===== src/rtl/glb_psum_gather.sv =====
// Gathers partial sums from NUM_COL PE columns via round-robin into one tagged FWFT stream (GLB_PSUM_GATHER_CNT_EN adds frame_words).
// Latency: a word accepted at edge N is on out_* in cycle N+1; sustains 1 word/cycle.
// Backpressure: col_ready is zero while the FIFO is full, flush is high or reset is asserted.

module glb_psum_gather_fifo #(
  parameter int WIDTH = 8,
  parameter int DEPTH = 16
) (
  input  logic                     clk,
  input  logic                     rst,
  input  logic                     clr,
  input  logic                     push_vld,
  input  logic [WIDTH-1:0]         push_dat,
  input  logic                     pop_rdy,
  output logic                     pop_vld,
  output logic [WIDTH-1:0]         pop_dat,
  output logic [$clog2(DEPTH):0]   count
);
  localparam int AW = $clog2(DEPTH);
  localparam logic [AW:0] FULL = (AW+1)'(DEPTH);

  logic [WIDTH-1:0] mem [DEPTH];
  logic [AW-1:0]    wr_ptr;
  logic [AW-1:0]    rd_ptr;
  logic             push;
  logic             pop;

  assign pop_vld = (count != '0);
  assign push    = push_vld && (count != FULL);
  assign pop     = pop_rdy && pop_vld;
  // Head is forced to zero when empty so the output reads as zero out of reset.
  assign pop_dat = pop_vld ? mem[rd_ptr] : '0;

  always_ff @(posedge clk or posedge rst) begin
    if (rst) begin
      wr_ptr <= '0;
      rd_ptr <= '0;
      count  <= '0;
    end else if (clr) begin
      wr_ptr <= '0;
      rd_ptr <= '0;
      count  <= '0;
    end else begin
      if (push) wr_ptr <= wr_ptr + AW'(1);
      if (pop)  rd_ptr <= rd_ptr + AW'(1);
      case ({push, pop})
        2'b10:   count <= count + (AW+1)'(1);
        2'b01:   count <= count - (AW+1)'(1);
        default: count <= count;
      endcase
    end
  end

  always_ff @(posedge clk) begin
    if (push && !clr) mem[wr_ptr] <= push_dat;
  end
endmodule

module glb_psum_gather #(
  parameter int DATA_WIDTH = 16,
  parameter int NUM_COL    = 8,
  parameter int FIFO_DEPTH = 16
) (
  input  logic                          clk,
  input  logic                          rst,
  input  logic                          flush,
  input  logic [NUM_COL-1:0]            col_valid,
  output logic [NUM_COL-1:0]            col_ready,
  input  logic [NUM_COL*DATA_WIDTH-1:0] col_data,
  input  logic [NUM_COL-1:0]            col_last,
  output logic                          out_valid,
  input  logic                          out_ready,
  output logic [DATA_WIDTH-1:0]         out_data,
  output logic [$clog2(NUM_COL)-1:0]    out_col,
  output logic                          out_last,
  output logic [$clog2(FIFO_DEPTH):0]   fifo_count,
  output logic                          busy
`ifdef GLB_PSUM_GATHER_CNT_EN
  ,
  output logic [15:0]                   frame_words
`endif
);
  localparam int CW = $clog2(NUM_COL);
  localparam int AW = $clog2(FIFO_DEPTH);
  localparam int EW = CW + 1 + DATA_WIDTH;
  localparam logic [CW:0]   NC       = (CW+1)'(NUM_COL);
  localparam logic [CW-1:0] LAST_COL = CW'(NUM_COL - 1);
  localparam logic [AW:0]   FULL     = (AW+1)'(FIFO_DEPTH);

  logic [CW-1:0]         ptr;
  logic [NUM_COL-1:0]    done_mask;
  logic [NUM_COL-1:0]    eligible;
  logic [NUM_COL-1:0]    gnt_oh;
  logic [CW-1:0]         gnt_idx;
  logic                  gnt_vld;
  logic [CW:0]           cand;
  logic                  accept;
  logic                  acc_last;
  logic                  last_frame;
  logic [DATA_WIDTH-1:0] acc_data;
  logic [EW-1:0]         push_dat;
  logic [EW-1:0]         head_dat;
  logic                  fifo_pop;

  assign eligible = col_valid & ~done_mask;

  // First eligible column at or after ptr, wrapping modulo NUM_COL.
  always_comb begin
    gnt_vld = 1'b0;
    gnt_idx = '0;
    cand    = '0;
    for (int k = 0; k < NUM_COL; k++) begin
      cand = {1'b0, ptr} + (CW+1)'(k);
      if (cand >= NC) cand = cand - NC;
      if (!gnt_vld && eligible[cand[CW-1:0]]) begin
        gnt_vld = 1'b1;
        gnt_idx = cand[CW-1:0];
      end
    end
  end

  assign gnt_oh    = gnt_vld ? ({{(NUM_COL-1){1'b0}}, 1'b1} << gnt_idx) : '0;
  assign col_ready = (gnt_vld && !flush && !rst && (fifo_count != FULL)) ? gnt_oh : '0;
  assign accept    = |(col_valid & col_ready);
  assign acc_data  = col_data[gnt_idx*DATA_WIDTH +: DATA_WIDTH];
  assign acc_last  = col_last[gnt_idx];
  // The granted column is never done, so OR-ing it in tests "all others done".
  assign last_frame = acc_last && (&(done_mask | gnt_oh));
  assign push_dat   = {gnt_idx, last_frame, acc_data};

  always_ff @(posedge clk or posedge rst) begin
    if (rst) begin
      ptr       <= '0;
      done_mask <= '0;
    end else if (flush) begin
      ptr       <= '0;
      done_mask <= '0;
    end else if (accept) begin
      ptr <= (gnt_idx == LAST_COL) ? '0 : gnt_idx + CW'(1);
      if (acc_last) done_mask <= last_frame ? '0 : (done_mask | gnt_oh);
    end
  end

  glb_psum_gather_fifo #(
    .WIDTH (EW),
    .DEPTH (FIFO_DEPTH)
  ) u_fifo (
    .clk      (clk),
    .rst      (rst),
    .clr      (flush),
    .push_vld (accept),
    .push_dat (push_dat),
    .pop_rdy  (out_ready),
    .pop_vld  (out_valid),
    .pop_dat  (head_dat),
    .count    (fifo_count)
  );

  assign {out_col, out_last, out_data} = head_dat;
  assign fifo_pop = out_valid && out_ready;
  assign busy     = (fifo_count != '0) || (|done_mask);

`ifdef GLB_PSUM_GATHER_CNT_EN
  always_ff @(posedge clk or posedge rst) begin
    if (rst) begin
      frame_words <= '0;
    end else if (flush) begin
      frame_words <= '0;
    end else if (fifo_pop) begin
      if (out_last)                      frame_words <= '0;
      else if (frame_words != 16'hFFFF)  frame_words <= frame_words + 16'd1;
    end
  end
`endif
endmodule


===== config.mk =====
export PLATFORM = asap7
export DESIGN_NAME = glb_psum_gather
export DESIGN_NICKNAME = d
export VERILOG_FILES = /design/src/rtl/glb_psum_gather.sv
export SDC_FILE = /design/constraint.sdc
export NUM_CORES = 1
export LEC_CHECK = 0
export BUFFER_PORTS_ARGS = -buffer_cell BUFx2_ASAP7_75t_R
export CORE_MARGIN = 0.75
export CORE_UTILIZATION = 43
export CORNER = BC
export DETAILED_ROUTE_END_ITERATION = 7
export PLACE_DENSITY = 0.62
export SETUP_SLACK_MARGIN = 15.0
export SYNTH_ARGS = -nofsm -noshare
export SYNTH_HDL_FRONTEND = slang
export SYNTH_SLANG_ARGS = --single-unit

===== constraint.sdc =====
# times in ps, capacitances in fF
create_clock -name clk -period 780 [get_ports clk]
set_input_delay 78 -clock clk [delete_from_list [all_inputs] [get_ports clk]]
set_output_delay 78 -clock clk [all_outputs]
set_load 5 [all_outputs]

==> impl_metrics.tcl, run 1 <==
set metrics [dict create \
    critPathMaxFanout 39 \
    grt_util_all_layers_pct 10.33 \
    routabilityCongestion 0.5551 \
    crit-reg2reg-launch "ptr[1]" \
    timing.fmax_mhz 1650 \
    grt.overflow.total 0 \
    min_delay_path_depth 2 \
    worst_path_max_delay_cell "DFFASRHQNx1_ASAP7_75t_R" \
    chip_width_um 26.88 \
    number_of_global_route_vias_before_repair 17690 \
    largest_net_degree_at_the_start_of_global_routing 93 \
    total_power_w 0.003754 \
    num_io_pins 183 \
    dr_total_vias 20190 \
    report.final.hold_viol_count 0 \
    flip_flop_and_latch_area_sq_um 102.4 \
    initial_standard_cell_utilization_of_the_core_pct 43.56 \
    cts_inserted_buffers 19 \
    post_route_cells_drive_above_1_share_pct 31.84 \
    register_bit_count_reported_by_yosys 344 \
    fp.dieArea_sq_um 722.6 \
    syn_to_final_growth_pct 5.632 \
    cts_tree "done" \
    detail_route.first_pass.iterations 4 \
    post_cts_setup_driven_buffer_insertion_count 0 \
    initialDrtViolationCount 510 \
    worstHoldPathType "in -> reg" \
    postRouteAntennaNets 0 \
    clockRootBuffer "BUFx8_ASAP7_75t_R" \
    post-route-drc-count 0 \
    synth_flop_cell "DFFHQNx1_ASAP7_75t_R" \
    setup-tns-final_ps 0 \
    cts_max_level 1 \
    setup_viol_count_final 0 \
    clock_sinks 344 \
    report.final.slew_viol_count 0 \
    postCtsResizedCells 0 \
    postSynthCellCount 2266 \
    worst_slack_ps 174.1 \
    timing.critical_path.from_type "flop" \
    worstReg2RegEnd "u_fifo.mem[13][11]" \
    worst_setup_hold_path_clk_slew_ps 20 \
    clock_path_buffers 3 \
    clkPwrFrac_pct 13.1 \
    timing.max_slew.rel_slack_pct 14.85 \
    dp_worst_setup_slack_ps 236.9 \
    final_core_util_pct 46.01 \
    layout.nets 2460 \
    post-route-min-period_ps 605.9 \
    seq_area_frac_synth_pct 36.97 \
    power_frac_comb_pct 63.4 \
    internal_power_w 0.002054 \
    holdPathEnd "u_fifo.rd_ptr[1]" \
    critPathBufInv 2 \
    core_area_sq_um 635.9 \
    crit_family "simple AND/OR/NAND/NOR gates" \
    leakagePower_nw 186.3 \
    yosysWarnings 1 \
    rsz0062_at_grt "false" \
    seqPwrFrac_pct 23.5 \
    later_pin_clock_latency_in_the_skew_report_ps 71 \
    fp-row-count 93 \
    worst_ep_arrival_time_ps 528 \
    totalWireLength_um 6408 \
    hold_bufs_at_cts 0 \
    routed_via_density 7.904 \
    hpwl_um 4228 \
    critical_path.max_stage_delay_ps 87 \
    final_min_period_over_clock_period_pct 77.68 \
    sw_frac_of_total_pct 45.28 \
    status "complete, no violations" \
    area_taken_by_multi_input_logic_gates_sq_um 151.4 \
    ir_drop_worst_case_vdd_uv 6151 \
    timing.hold.worst.start "flush" \
    synth-async-reset-ratio_pct 6.977 \
    worst-slew-pin-transition_ps 272.5 \
    port-buffer-count 182 \
    mappedNetlistArea_sq_um 277.0 \
    hold-worst-slack_ps 27.13 \
    p_per_area_mw_per_mm2 12830 \
    maxCapViolations 0 \
    synth.avg_cell_area_sq_um 0.1222 \
    timing.reg2reg.setup_slack_ps 230 \
    fillers 3266 \
    p_switching_w 0.001700 \
    fin_skew_ps 9.724 \
    drt-wirelength-per-cell_um 2.509 \
    n_antenna_cell 0 \
    timing.setup.critical_path_class "reg -> out" \
    worst_ep_required_ps 702 \
    die_h_um 26.88 \
    grt_first_pass_wirelength_um 9701 \
    r2r.worst_path.cells 11 \
    post_synth_num_cell_types 43 \
    path_cells "OR3x2 > AO221x1 > OA211x2 > OR2x2 > OR3x1 > AO21x1 > BUFx3 > NAND2x1 > AND2x2 > AND3x1 > BUFx2" \
    worstSetupEndpointType "output port" \
]
[how the worst max path moves through the flow]
stage	startpoint	depth (start not counted)	to
after floorplan	ptr[1]	13	col_ready[4]
after global placement	ptr[1]	11	u_fifo.mem[13][13]
after detailed placement	ptr[1]	11	u_fifo.mem[13][14]
after CTS	ptr[1]	11	col_ready[3]
after global routing	ptr[1]	11	col_ready[3]
final	ptr[1]	11	col_ready[3]
[area by class of cell]
| type | count | share of cell area [%] |
|---|---|---|
| Tap cell | 233 | 2.322 |
| Sequential cell | 344 | 35.00 |
| Clock inverter | 5 | 0.2491 |
| Inverter | 193 | 2.895 |
| Multi-Input combinational cell | 1531 | 51.76 |
| Clock buffer | 27 | 2.357 |
| Tie cell | 24 | 0.3588 |
| Timing Repair Buffer | 197 | 5.063 |
[cells in the mapped netlist (3+ instances only)]
cell / instances / area share [%]
XNOR2x2_ASAP7_75t_R: 11 / 0.64
AO31x2_ASAP7_75t_R: 3 / 0.25
OA31x2_ASAP7_75t_R: 3 / 0.24
AND2x2_ASAP7_75t_R: 112 / 3.5
AND3x1_ASAP7_75t_R: 72 / 2.3
AND5x1_ASAP7_75t_R: 3 / 0.13
AO21x1_ASAP7_75t_R: 324 / 10
BUFx6f_ASAP7_75t_R: 3 / 0.16
DFFHQNx1_ASAP7_75t_R: 320 / 34
AO221x1_ASAP7_75t_R: 23 / 1.2
OA21x2_ASAP7_75t_R: 136 / 5.0
AO222x2_ASAP7_75t_R: 3 / 0.19
OA22x2_ASAP7_75t_R: 14 / 0.74
OR2x2_ASAP7_75t_R: 23 / 0.73
INVx1_ASAP7_75t_R: 192 / 3.0
AND4x1_ASAP7_75t_R: 8 / 0.29
AOI221x1_ASAP7_75t_R: 6 / 0.44
AOI211x1_ASAP7_75t_R: 16 / 1.0
NOR2x1_ASAP7_75t_R: 188 / 5.9
AO22x1_ASAP7_75t_R: 7 / 0.33
BUFx2_ASAP7_75t_R: 189 / 5.0
OAI21x1_ASAP7_75t_R: 16 / 0.67
OA211x2_ASAP7_75t_R: 192 / 8.1
DFFASRHQNx1_ASAP7_75t_R: 24 / 3.3
AO211x2_ASAP7_75t_R: 3 / 0.25
OR4x1_ASAP7_75t_R: 8 / 0.29
NAND3x1_ASAP7_75t_R: 7 / 0.41
OR3x1_ASAP7_75t_R: 89 / 2.8
NAND2x1_ASAP7_75t_R: 242 / 7.6
AOI21x1_ASAP7_75t_R: 5 / 0.21
AOI22x1_ASAP7_75t_R: 3 / 0.16
BUFx3_ASAP7_75t_R: 5 / 0.16
[metal layers]
metal | up-vias | global-route usage [%] | wire length, um
M1 | 7765 | - | -
M2 | 11190 | 26.49 | 2777
M3 | 1172 | 20.15 | 2943
M4 | 60 | 2.208 | 593
M5 | 0 | 1.358 | 95
M6 | 0 | 0 | 0
M7 | - | 0 | 0
[worst reg2reg max path: cells and delay by family, from the launching register on]
family / cells / stage delay [ps]
flops: 1 / 90
xor+xnor: 1 / 54
buf+inv: 1 / 101
compound gates: 2 / 56
simple gates: 7 / 242
[power by group through the flow]
stage / registers (W) / clock network, W / logic, W
2_1_floorplan: 0.000889 / 0 / 0.00210
3_3_place_gp: 0.000905 / 0 / 0.00235
3_5_place_dp: 0.000906 / 0 / 0.00237
4_1_cts: 0.000884 / 0.000494 / 0.00237
5_1_grt: 0.000888 / 0.000512 / 0.00248
6_report: 0.000883 / 0.000490 / 0.00238
[flip-flops by register name (all words and copies together) (netlist names)]
| register | cells |
|---|---|
| ptr | 3 |
| u_fifo.wr_ptr | 4 |
| done_mask | 8 |
| u_fifo.mem | 320 |
| u_fifo.count | 5 |
| u_fifo.rd_ptr | 4 |
[logic make-up (layout without fill, tap and decap cells)]
family | after synthesis | after routing | share of synthesized area, %
XOR/XNOR | 13 | 13 | 0.7527
AND/OR/NAND/NOR | 759 | 759 | 24.57
other | 1 | 24 | 0.01579
adder cells (fa/ha/maj) | 2 | 2 | 0.1474
AO/OA/AOI/OAI | 757 | 757 | 29.20
flip-flops | 344 | 344 | 36.97
buffers and inverters | 390 | 422 | 8.343
[layout by cell type, fill, tap and decap left out, types with 24 or more instances in the layout]
cell | Yosys | layout
DFFASRHQNx1_ASAP7_75t_R | 24 | 24
NOR2x1_ASAP7_75t_R | 188 | 188
OR3x1_ASAP7_75t_R | 89 | 89
OA21x2_ASAP7_75t_R | 136 | 136
OA211x2_ASAP7_75t_R | 192 | 192
INVx1_ASAP7_75t_R | 192 | 191
BUFx2_ASAP7_75t_R | 189 | 185
AND3x1_ASAP7_75t_R | 72 | 72
NAND2x1_ASAP7_75t_R | 242 | 242
AO21x1_ASAP7_75t_R | 324 | 324
DFFHQNx1_ASAP7_75t_R | 320 | 320
TIEHIx1_ASAP7_75t_R | 1 | 24
AND2x2_ASAP7_75t_R | 112 | 112
[metrics by stage]
step / cell area, sq um / instances
floorplan: 278.0 / 2289
global placement: 285.0 / 2522
detailed placement: 285.0 / 2522
CTS: 292.6 / 2554
global route: 292.6 / 2554
finish: 292.6 / 2554
(Power assumes the default switching activity.)
==> run 2: changes to the inputs <==
clock period = 560 ps   (was 780 ps; I/O delays follow)
==> run 2 against run 1 <==
Setup slack worse by 140 ps. Clock skew is 2.3 ps lower. Die area stayed put. Non-clock buffer count is 24 higher. Largest cell class unchanged. Highest routed layer is now M7.
==> impl_metrics.tcl, run 2 (synthesized netlist as in run 1, its figures left out) <==
set metrics [dict create \
    status "complete, no violations" \
    cts_tree "done" \
    initial_standard_cell_utilization_of_the_core_pct 43.56 \
    setup-tns-final_ps 0 \
    worstSetupEndpointType "output port" \
    clock_path_buffers 3 \
    biggestRegsByFlops "u_fifo.mem: 320 flops, done_mask: 8 flops, u_fifo.count: 5 flops" \
    initialDrtViolationCount 545 \
    num_io_pins 183 \
    number_of_global_route_vias_before_repair 17920 \
    rsz0062_at_grt "false" \
    fin_skew_ps 7.444 \
    hold_bufs_at_cts 0 \
    maxCapViolations 0 \
    layout.nets 2484 \
    fillers 3280 \
    worst_ep_arrival_time_ps 470 \
    setup_viol_count_final 0 \
    placed_area_sq_um 287.2 \
    worst_ep_required_ps 504 \
    port-buffer-count 182 \
    post_route_cells_drive_above_1_share_pct 32.54 \
    cts_inserted_buffers 19 \
    report.final.hold_viol_count 0 \
    postRouteAntennaNets 0 \
    critPathMaxFanout 23 \
    timing.fmax_mhz 1901 \
    fp.dieArea_sq_um 722.6 \
    post-route-min-period_ps 526.0 \
    grt_first_pass_wirelength_um 9750 \
    clockRootBuffer "BUFx8_ASAP7_75t_R" \
    leakagePower_nw 190.3 \
    core_area_sq_um 635.9 \
    worstHoldPathType "in -> reg" \
    detail_route.first_pass.iterations 6 \
    grt.overflow.total 0 \
    fp-row-count 93 \
    syn_to_final_growth_pct 6.779 \
    routabilityCongestion 0.5680 \
    clock_sinks 344 \
    timing.setup.critical_path_class "reg -> out" \
    hpwl_um 4361 \
    n_antenna_cell 0 \
    fin_area_sq_um 295.8 \
    chip_width_um 26.88 \
    later_pin_clock_latency_in_the_skew_report_ps 69 \
    final_min_period_over_clock_period_pct 93.93 \
    post-route-drc-count 0 \
    cts_max_level 1 \
    most-common-layout-cells "AO21x1_ASAP7_75t_R, DFFHQNx1_ASAP7_75t_R, NAND2x1_ASAP7_75t_R" \
    worst-slew-pin-transition_ps 213.0 \
    final_common_cell "AO21x1_ASAP7_75t_R" \
    timing.critical_path.from_type "flop" \
    drt-wirelength-per-cell_um 2.504 \
    timing.max_slew.rel_slack_pct 33.44 \
    totalWireLength_um 6455 \
    largest_net_degree_at_the_start_of_global_routing 84 \
    report.final.slew_viol_count 0 \
    largest_register_ff_count 320 \
    largest_register "u_fifo.mem" \
    grt_util_all_layers_pct 10.38 \
    ir_drop_worst_case_vdd_uv 6845 \
    dr_total_vias 20240 \
    p_per_area_mw_per_mm2 17950 \
    die_h_um 26.88 \
    worst_setup_hold_path_clk_slew_ps 15 \
    routed_via_density 7.849 \
]
[run 2: cell types whose count changed in the layout (fill, tap and decap cells not counted), moves of 2 or more]
cell and change:
BUFx3_ASAP7_75t_R +17, BUFx6f_ASAP7_75t_R +7, BUFx12_ASAP7_75t_R +2, BUFx24_ASAP7_75t_R +2, BUFx4f_ASAP7_75t_R -2
[run 2: power breakdown]
group	internal, W	leakage [nW]	switching [W]	total (W)
Combinational	0.00138	134	0.00196	0.00334
Clock	0.000406	8.18	0.000337	0.000743
Sequential	0.00113	48.4	0.0000988	0.00123
Total	0.00291	190	0.00240	0.00531
[run 2: worst max-delay path: stages, from the launching register on]
cell,delay [ps]
DFFASRHQNx1_ASAP7_75t_R,61
INVx1_ASAP7_75t_R,57
AO21x1_ASAP7_75t_R,34
OR3x1_ASAP7_75t_R,29
NAND3x2_ASAP7_75t_R,25
NAND3x1_ASAP7_75t_R,16
OR4x1_ASAP7_75t_R,44
AND2x2_ASAP7_75t_R,26
BUFx3_ASAP7_75t_R,30
AND2x2_ASAP7_75t_R,30
AND2x2_ASAP7_75t_R,17
BUFx2_ASAP7_75t_R,20
[run 2: cell type report]
| type | count | area [sq um] | area share [%] |
|---|---|---|---|
| clock buffers | 28 | 7.932 | 2.682 |
| flip-flops and latches | 344 | 102.4 | 34.62 |
| well taps | 233 | 6.794 | 2.297 |
| inverters | 193 | 8.471 | 2.864 |
| clock inverters | 4 | 0.3645 | 0.1232 |
| tie cells | 24 | 1.050 | 0.3549 |
| multi-input cells | 1531 | 151.4 | 51.20 |
| repair buffers | 221 | 17.32 | 5.856 |
[run 2: what timing repair did]
action	4_1_cts	5_1_grt
setup buffers	0	3
hold endpoints to repair	0	0
setup endpoints to repair	0	2
gates resized for setup	0	0
[run 2: path summary, 6_finish.rpt]
kind	cells past startpoint	end	slack (ps)	start
max	11	col_ready[7]	34	ptr[0]
min	2	u_fifo.rd_ptr[1]	11	flush
max reg2reg	12	u_fifo.mem[8][16]	70	ptr[0]
min reg2reg	2	u_fifo.mem[11][6]	46	u_fifo.mem[11][6]
max in group asynchronous	2	done_mask[5]	498	rst
min in group asynchronous	2	u_fifo.count[4]	30	rst
[run 2: stage by stage]
step / hold slack [ps] / total power, W / setup WS [ps] / instances / util, %
after global routing: 7.273 / 0.005481 / 16.57 / 2578 / 46.51
after CTS: 7.716 / 0.005304 / 28.23 / 2575 / 46.46
after detailed placement: 44.76 / 0.004577 / 67.68 / 2543 / 45.16
after global placement: 45.08 / 0.004567 / 70.24 / 2543 / 45.16
final: 10.55 / 0.005310 / 34.00 / 2578 / 46.51
after floorplan: 44.08 / 0.004165 / 152.2 / 2289 / -
[run 2: metal layers]
metal  wire [um]  vias to the layer above  global-route usage [%]
M4           578                       94                   2.229
M7             3                        -                       0
M2          2768                    11210                   26.52
M3          3013                     1118                   20.52
M1             -                     7813                       -
M5            91                        2                   1.154
M6             0                        2                       0
==> run 3: changes to the inputs <==
CTS_BUF_LIST = BUFx8_ASAP7_75t_R BUFx16f_ASAP7_75t_R   (was unset)
PLACE_DENSITY = unset   (was 0.62)
PLACE_DENSITY_LB_ADDON = 0.25   (was unset)
==> run 3 against run 2 <==
Non-clock buffer count is 5 higher. Count of clock-buffer cells in the layout is 1 lower. Combinational power hardly changed. Register-to-register slack hardly changed. Highest routed layer is now M5.
==> impl_metrics.tcl, run 3 (synthesized netlist as in run 1, its figures left out) <==
set metrics [dict create \
    clockRootBuffer "BUFx8_ASAP7_75t_R" \
    timing.reg2reg.setup_slack_ps 71 \
    hold_bufs_at_cts 0 \
    timing.setup.critical_path_class "reg -> out" \
    crit_path_start "ptr[0]" \
    setup_viol_count_final 0 \
    n_antenna_cell 0 \
    detail_route.first_pass.iterations 6 \
    fillers 3229 \
    worst_setup_path_endpoint "col_ready[1]" \
    post_route_cells_drive_above_1_share_pct 32.71 \
    m4_wl_um 693 \
    status "complete, no violations" \
    critPathMaxFanout 32 \
    clock_sinks 344 \
    leakagePower_nw 190.9 \
    p_per_area_mw_per_mm2 17920 \
    port-buffer-count 182 \
    detail_route.wirelength.m2_um 2673 \
    core_area_sq_um 635.9 \
    rsz0062_at_grt "false" \
    cts_max_level 1 \
    worst_ep_required_ps 504 \
    fp.dieArea_sq_um 722.6 \
    worst_setup_hold_path_clk_slew_ps 14 \
    worst-slew-pin-transition_ps 220.6 \
    dr_total_vias 20130 \
    timing.fmax_mhz 1899 \
    grt_util_all_layers_pct 10.28 \
    final_common_cell "AO21x1_ASAP7_75t_R" \
    highest_signal_layer_in_the_routed_design "M5" \
    worstReg2RegEnd "done_mask[3]" \
    post-route-drc-count 0 \
    cts_tree "done" \
    initialDrtViolationCount 489 \
    die_h_um 26.88 \
    maxCapViolations 0 \
    crit-reg2reg-launch "ptr[0]" \
    post-place-cells 2548 \
    fp-row-count 93 \
    num_io_pins 183 \
    initial_standard_cell_utilization_of_the_core_pct 43.56 \
    hpwl_um 4330 \
    routabilityCongestion 0.5792 \
    largest_register "u_fifo.mem" \
    fin_skew_ps 7.125 \
    grt_first_pass_wirelength_um 9690 \
    post-route-min-period_ps 526.6 \
    syn_to_final_growth_pct 7.132 \
    most-common-layout-cells "AO21x1_ASAP7_75t_R, DFFHQNx1_ASAP7_75t_R, NAND2x1_ASAP7_75t_R" \
    routed_via_density 7.780 \
    report.final.slew_viol_count 0 \
    report.final.hold_viol_count 0 \
    clock_path_buffers 3 \
    largest_register_ff_count 320 \
    cts_inserted_buffers 20 \
    layout.nets 2490 \
    biggestRegsByFlops "u_fifo.mem: 320 flops, done_mask: 8 flops, u_fifo.count: 5 flops" \
    instances_no_fill 2587 \
    worstSetupEndpointType "output port" \
    final_min_period_over_clock_period_pct 94.04 \
    setup-tns-final_ps 0 \
    worst_ep_arrival_time_ps 471 \
    m3RoutedLength_um 2928 \
    worstHoldPathType "in -> reg" \
    drt-wirelength-per-cell_um 2.465 \
    ir_drop_worst_case_vdd_uv 8538 \
    timing.critical_path.from_type "flop" \
    totalWireLength_um 6376 \
    r2r.worst_path.cells 13 \
    later_pin_clock_latency_in_the_skew_report_ps 71 \
    postRouteAntennaNets 0 \
    timing.max_slew.rel_slack_pct 31.06 \
    number_of_global_route_vias_before_repair 17940 \
    largest_net_degree_at_the_start_of_global_routing 82 \
    chip_width_um 26.88 \
    grt.overflow.total 0 \
]
[run 3: changes by cell type in the layout (fill, tap and decap cells not counted), sizes merged]
| cell | delta |
|---|---|
| BUF | +4 |
| CKINVDC | +2 |
| INV | +3 |
[run 3: how the worst min path moves through the flow]
stage / from / endpoint / slack [ps] / cells past startpoint
final: flush / done_mask[3] / 9 / 2
after global routing: flush / u_fifo.rd_ptr[1] / 6 / 2
after CTS: flush / u_fifo.rd_ptr[1] / 5 / 2
after detailed placement: u_fifo.mem[11][2] / u_fifo.mem[11][2] / 45 / 2
after global placement: u_fifo.mem[10][2] / u_fifo.mem[10][2] / 45 / 2
after floorplan: u_fifo.mem[10][2] / u_fifo.mem[10][2] / 44 / 2
[run 3: cell type report]
| type | count | area (sq um) | area share (%) |
|---|---|---|---|
| well taps | 233 | 6.794 | 2.289 |
| flip-flops and latches | 344 | 102.4 | 34.51 |
| clock buffers | 27 | 7.786 | 2.624 |
| repair buffers | 226 | 17.58 | 5.925 |
| inverters | 193 | 8.471 | 2.854 |
| multi-input cells | 1531 | 151.4 | 51.03 |
| clock inverters | 9 | 1.225 | 0.4127 |
| tie cells | 24 | 1.050 | 0.3537 |
[run 3: per-stage QoR]
step | setup slack, ps | total power, W | area [sq um] | util (%) | hold slack (ps)
after CTS | 25.48 | 0.005315 | 296.4 | 46.61 | 5.012
after global placement | 69.04 | 0.004562 | 287.4 | 45.20 | 44.93
after detailed placement | 66.14 | 0.004576 | 287.4 | 45.20 | 44.91
final | 33.36 | 0.005319 | 296.8 | 46.67 | 9.309
after floorplan | 152.2 | 0.004165 | 278.0 | - | 44.08
after global routing | 16.56 | 0.005501 | 296.8 | 46.67 | 6.217
[run 3: power by group]
part / switching [W] / internal, W
sequential: 0.0000965 / 0.00113
clock: 0.000354 / 0.000402
combinational: 0.00195 / 0.00139
[run 3: timing repair]
action / CTS / global route
hold endpoints to repair: 0 / 0
resized for setup: 0 / 0
setup buffers: 0 / 3
endpoints found under the setup margin: 0 / 5
[run 3: critical path, cell delays in order (launching register included)]
cell and delay [ps]:
DFFASRHQNx1_ASAP7_75t_R 43, BUFx3_ASAP7_75t_R 37, XNOR2x2_ASAP7_75t_R 48, OA211x2_ASAP7_75t_R 34, OR3x1_ASAP7_75t_R 26, AND2x4_ASAP7_75t_R 20, AND5x2_ASAP7_75t_R 22, AOI22x1_ASAP7_75t_R 17
AND3x1_ASAP7_75t_R 35, BUFx3_ASAP7_75t_R 37, AND2x2_ASAP7_75t_R 24, AND3x1_ASAP7_75t_R 23, BUFx2_ASAP7_75t_R 22
[run 3: layer usage]
layer | up-vias | GRT usage [%]
M1 | 7828 | -
M2 | 11060 | 25.94
M3 | 1160 | 19.78
M4 | 82 | 3.131
M5 | 0 | 1.226
M6 | 0 | 0
M7 | - | 0
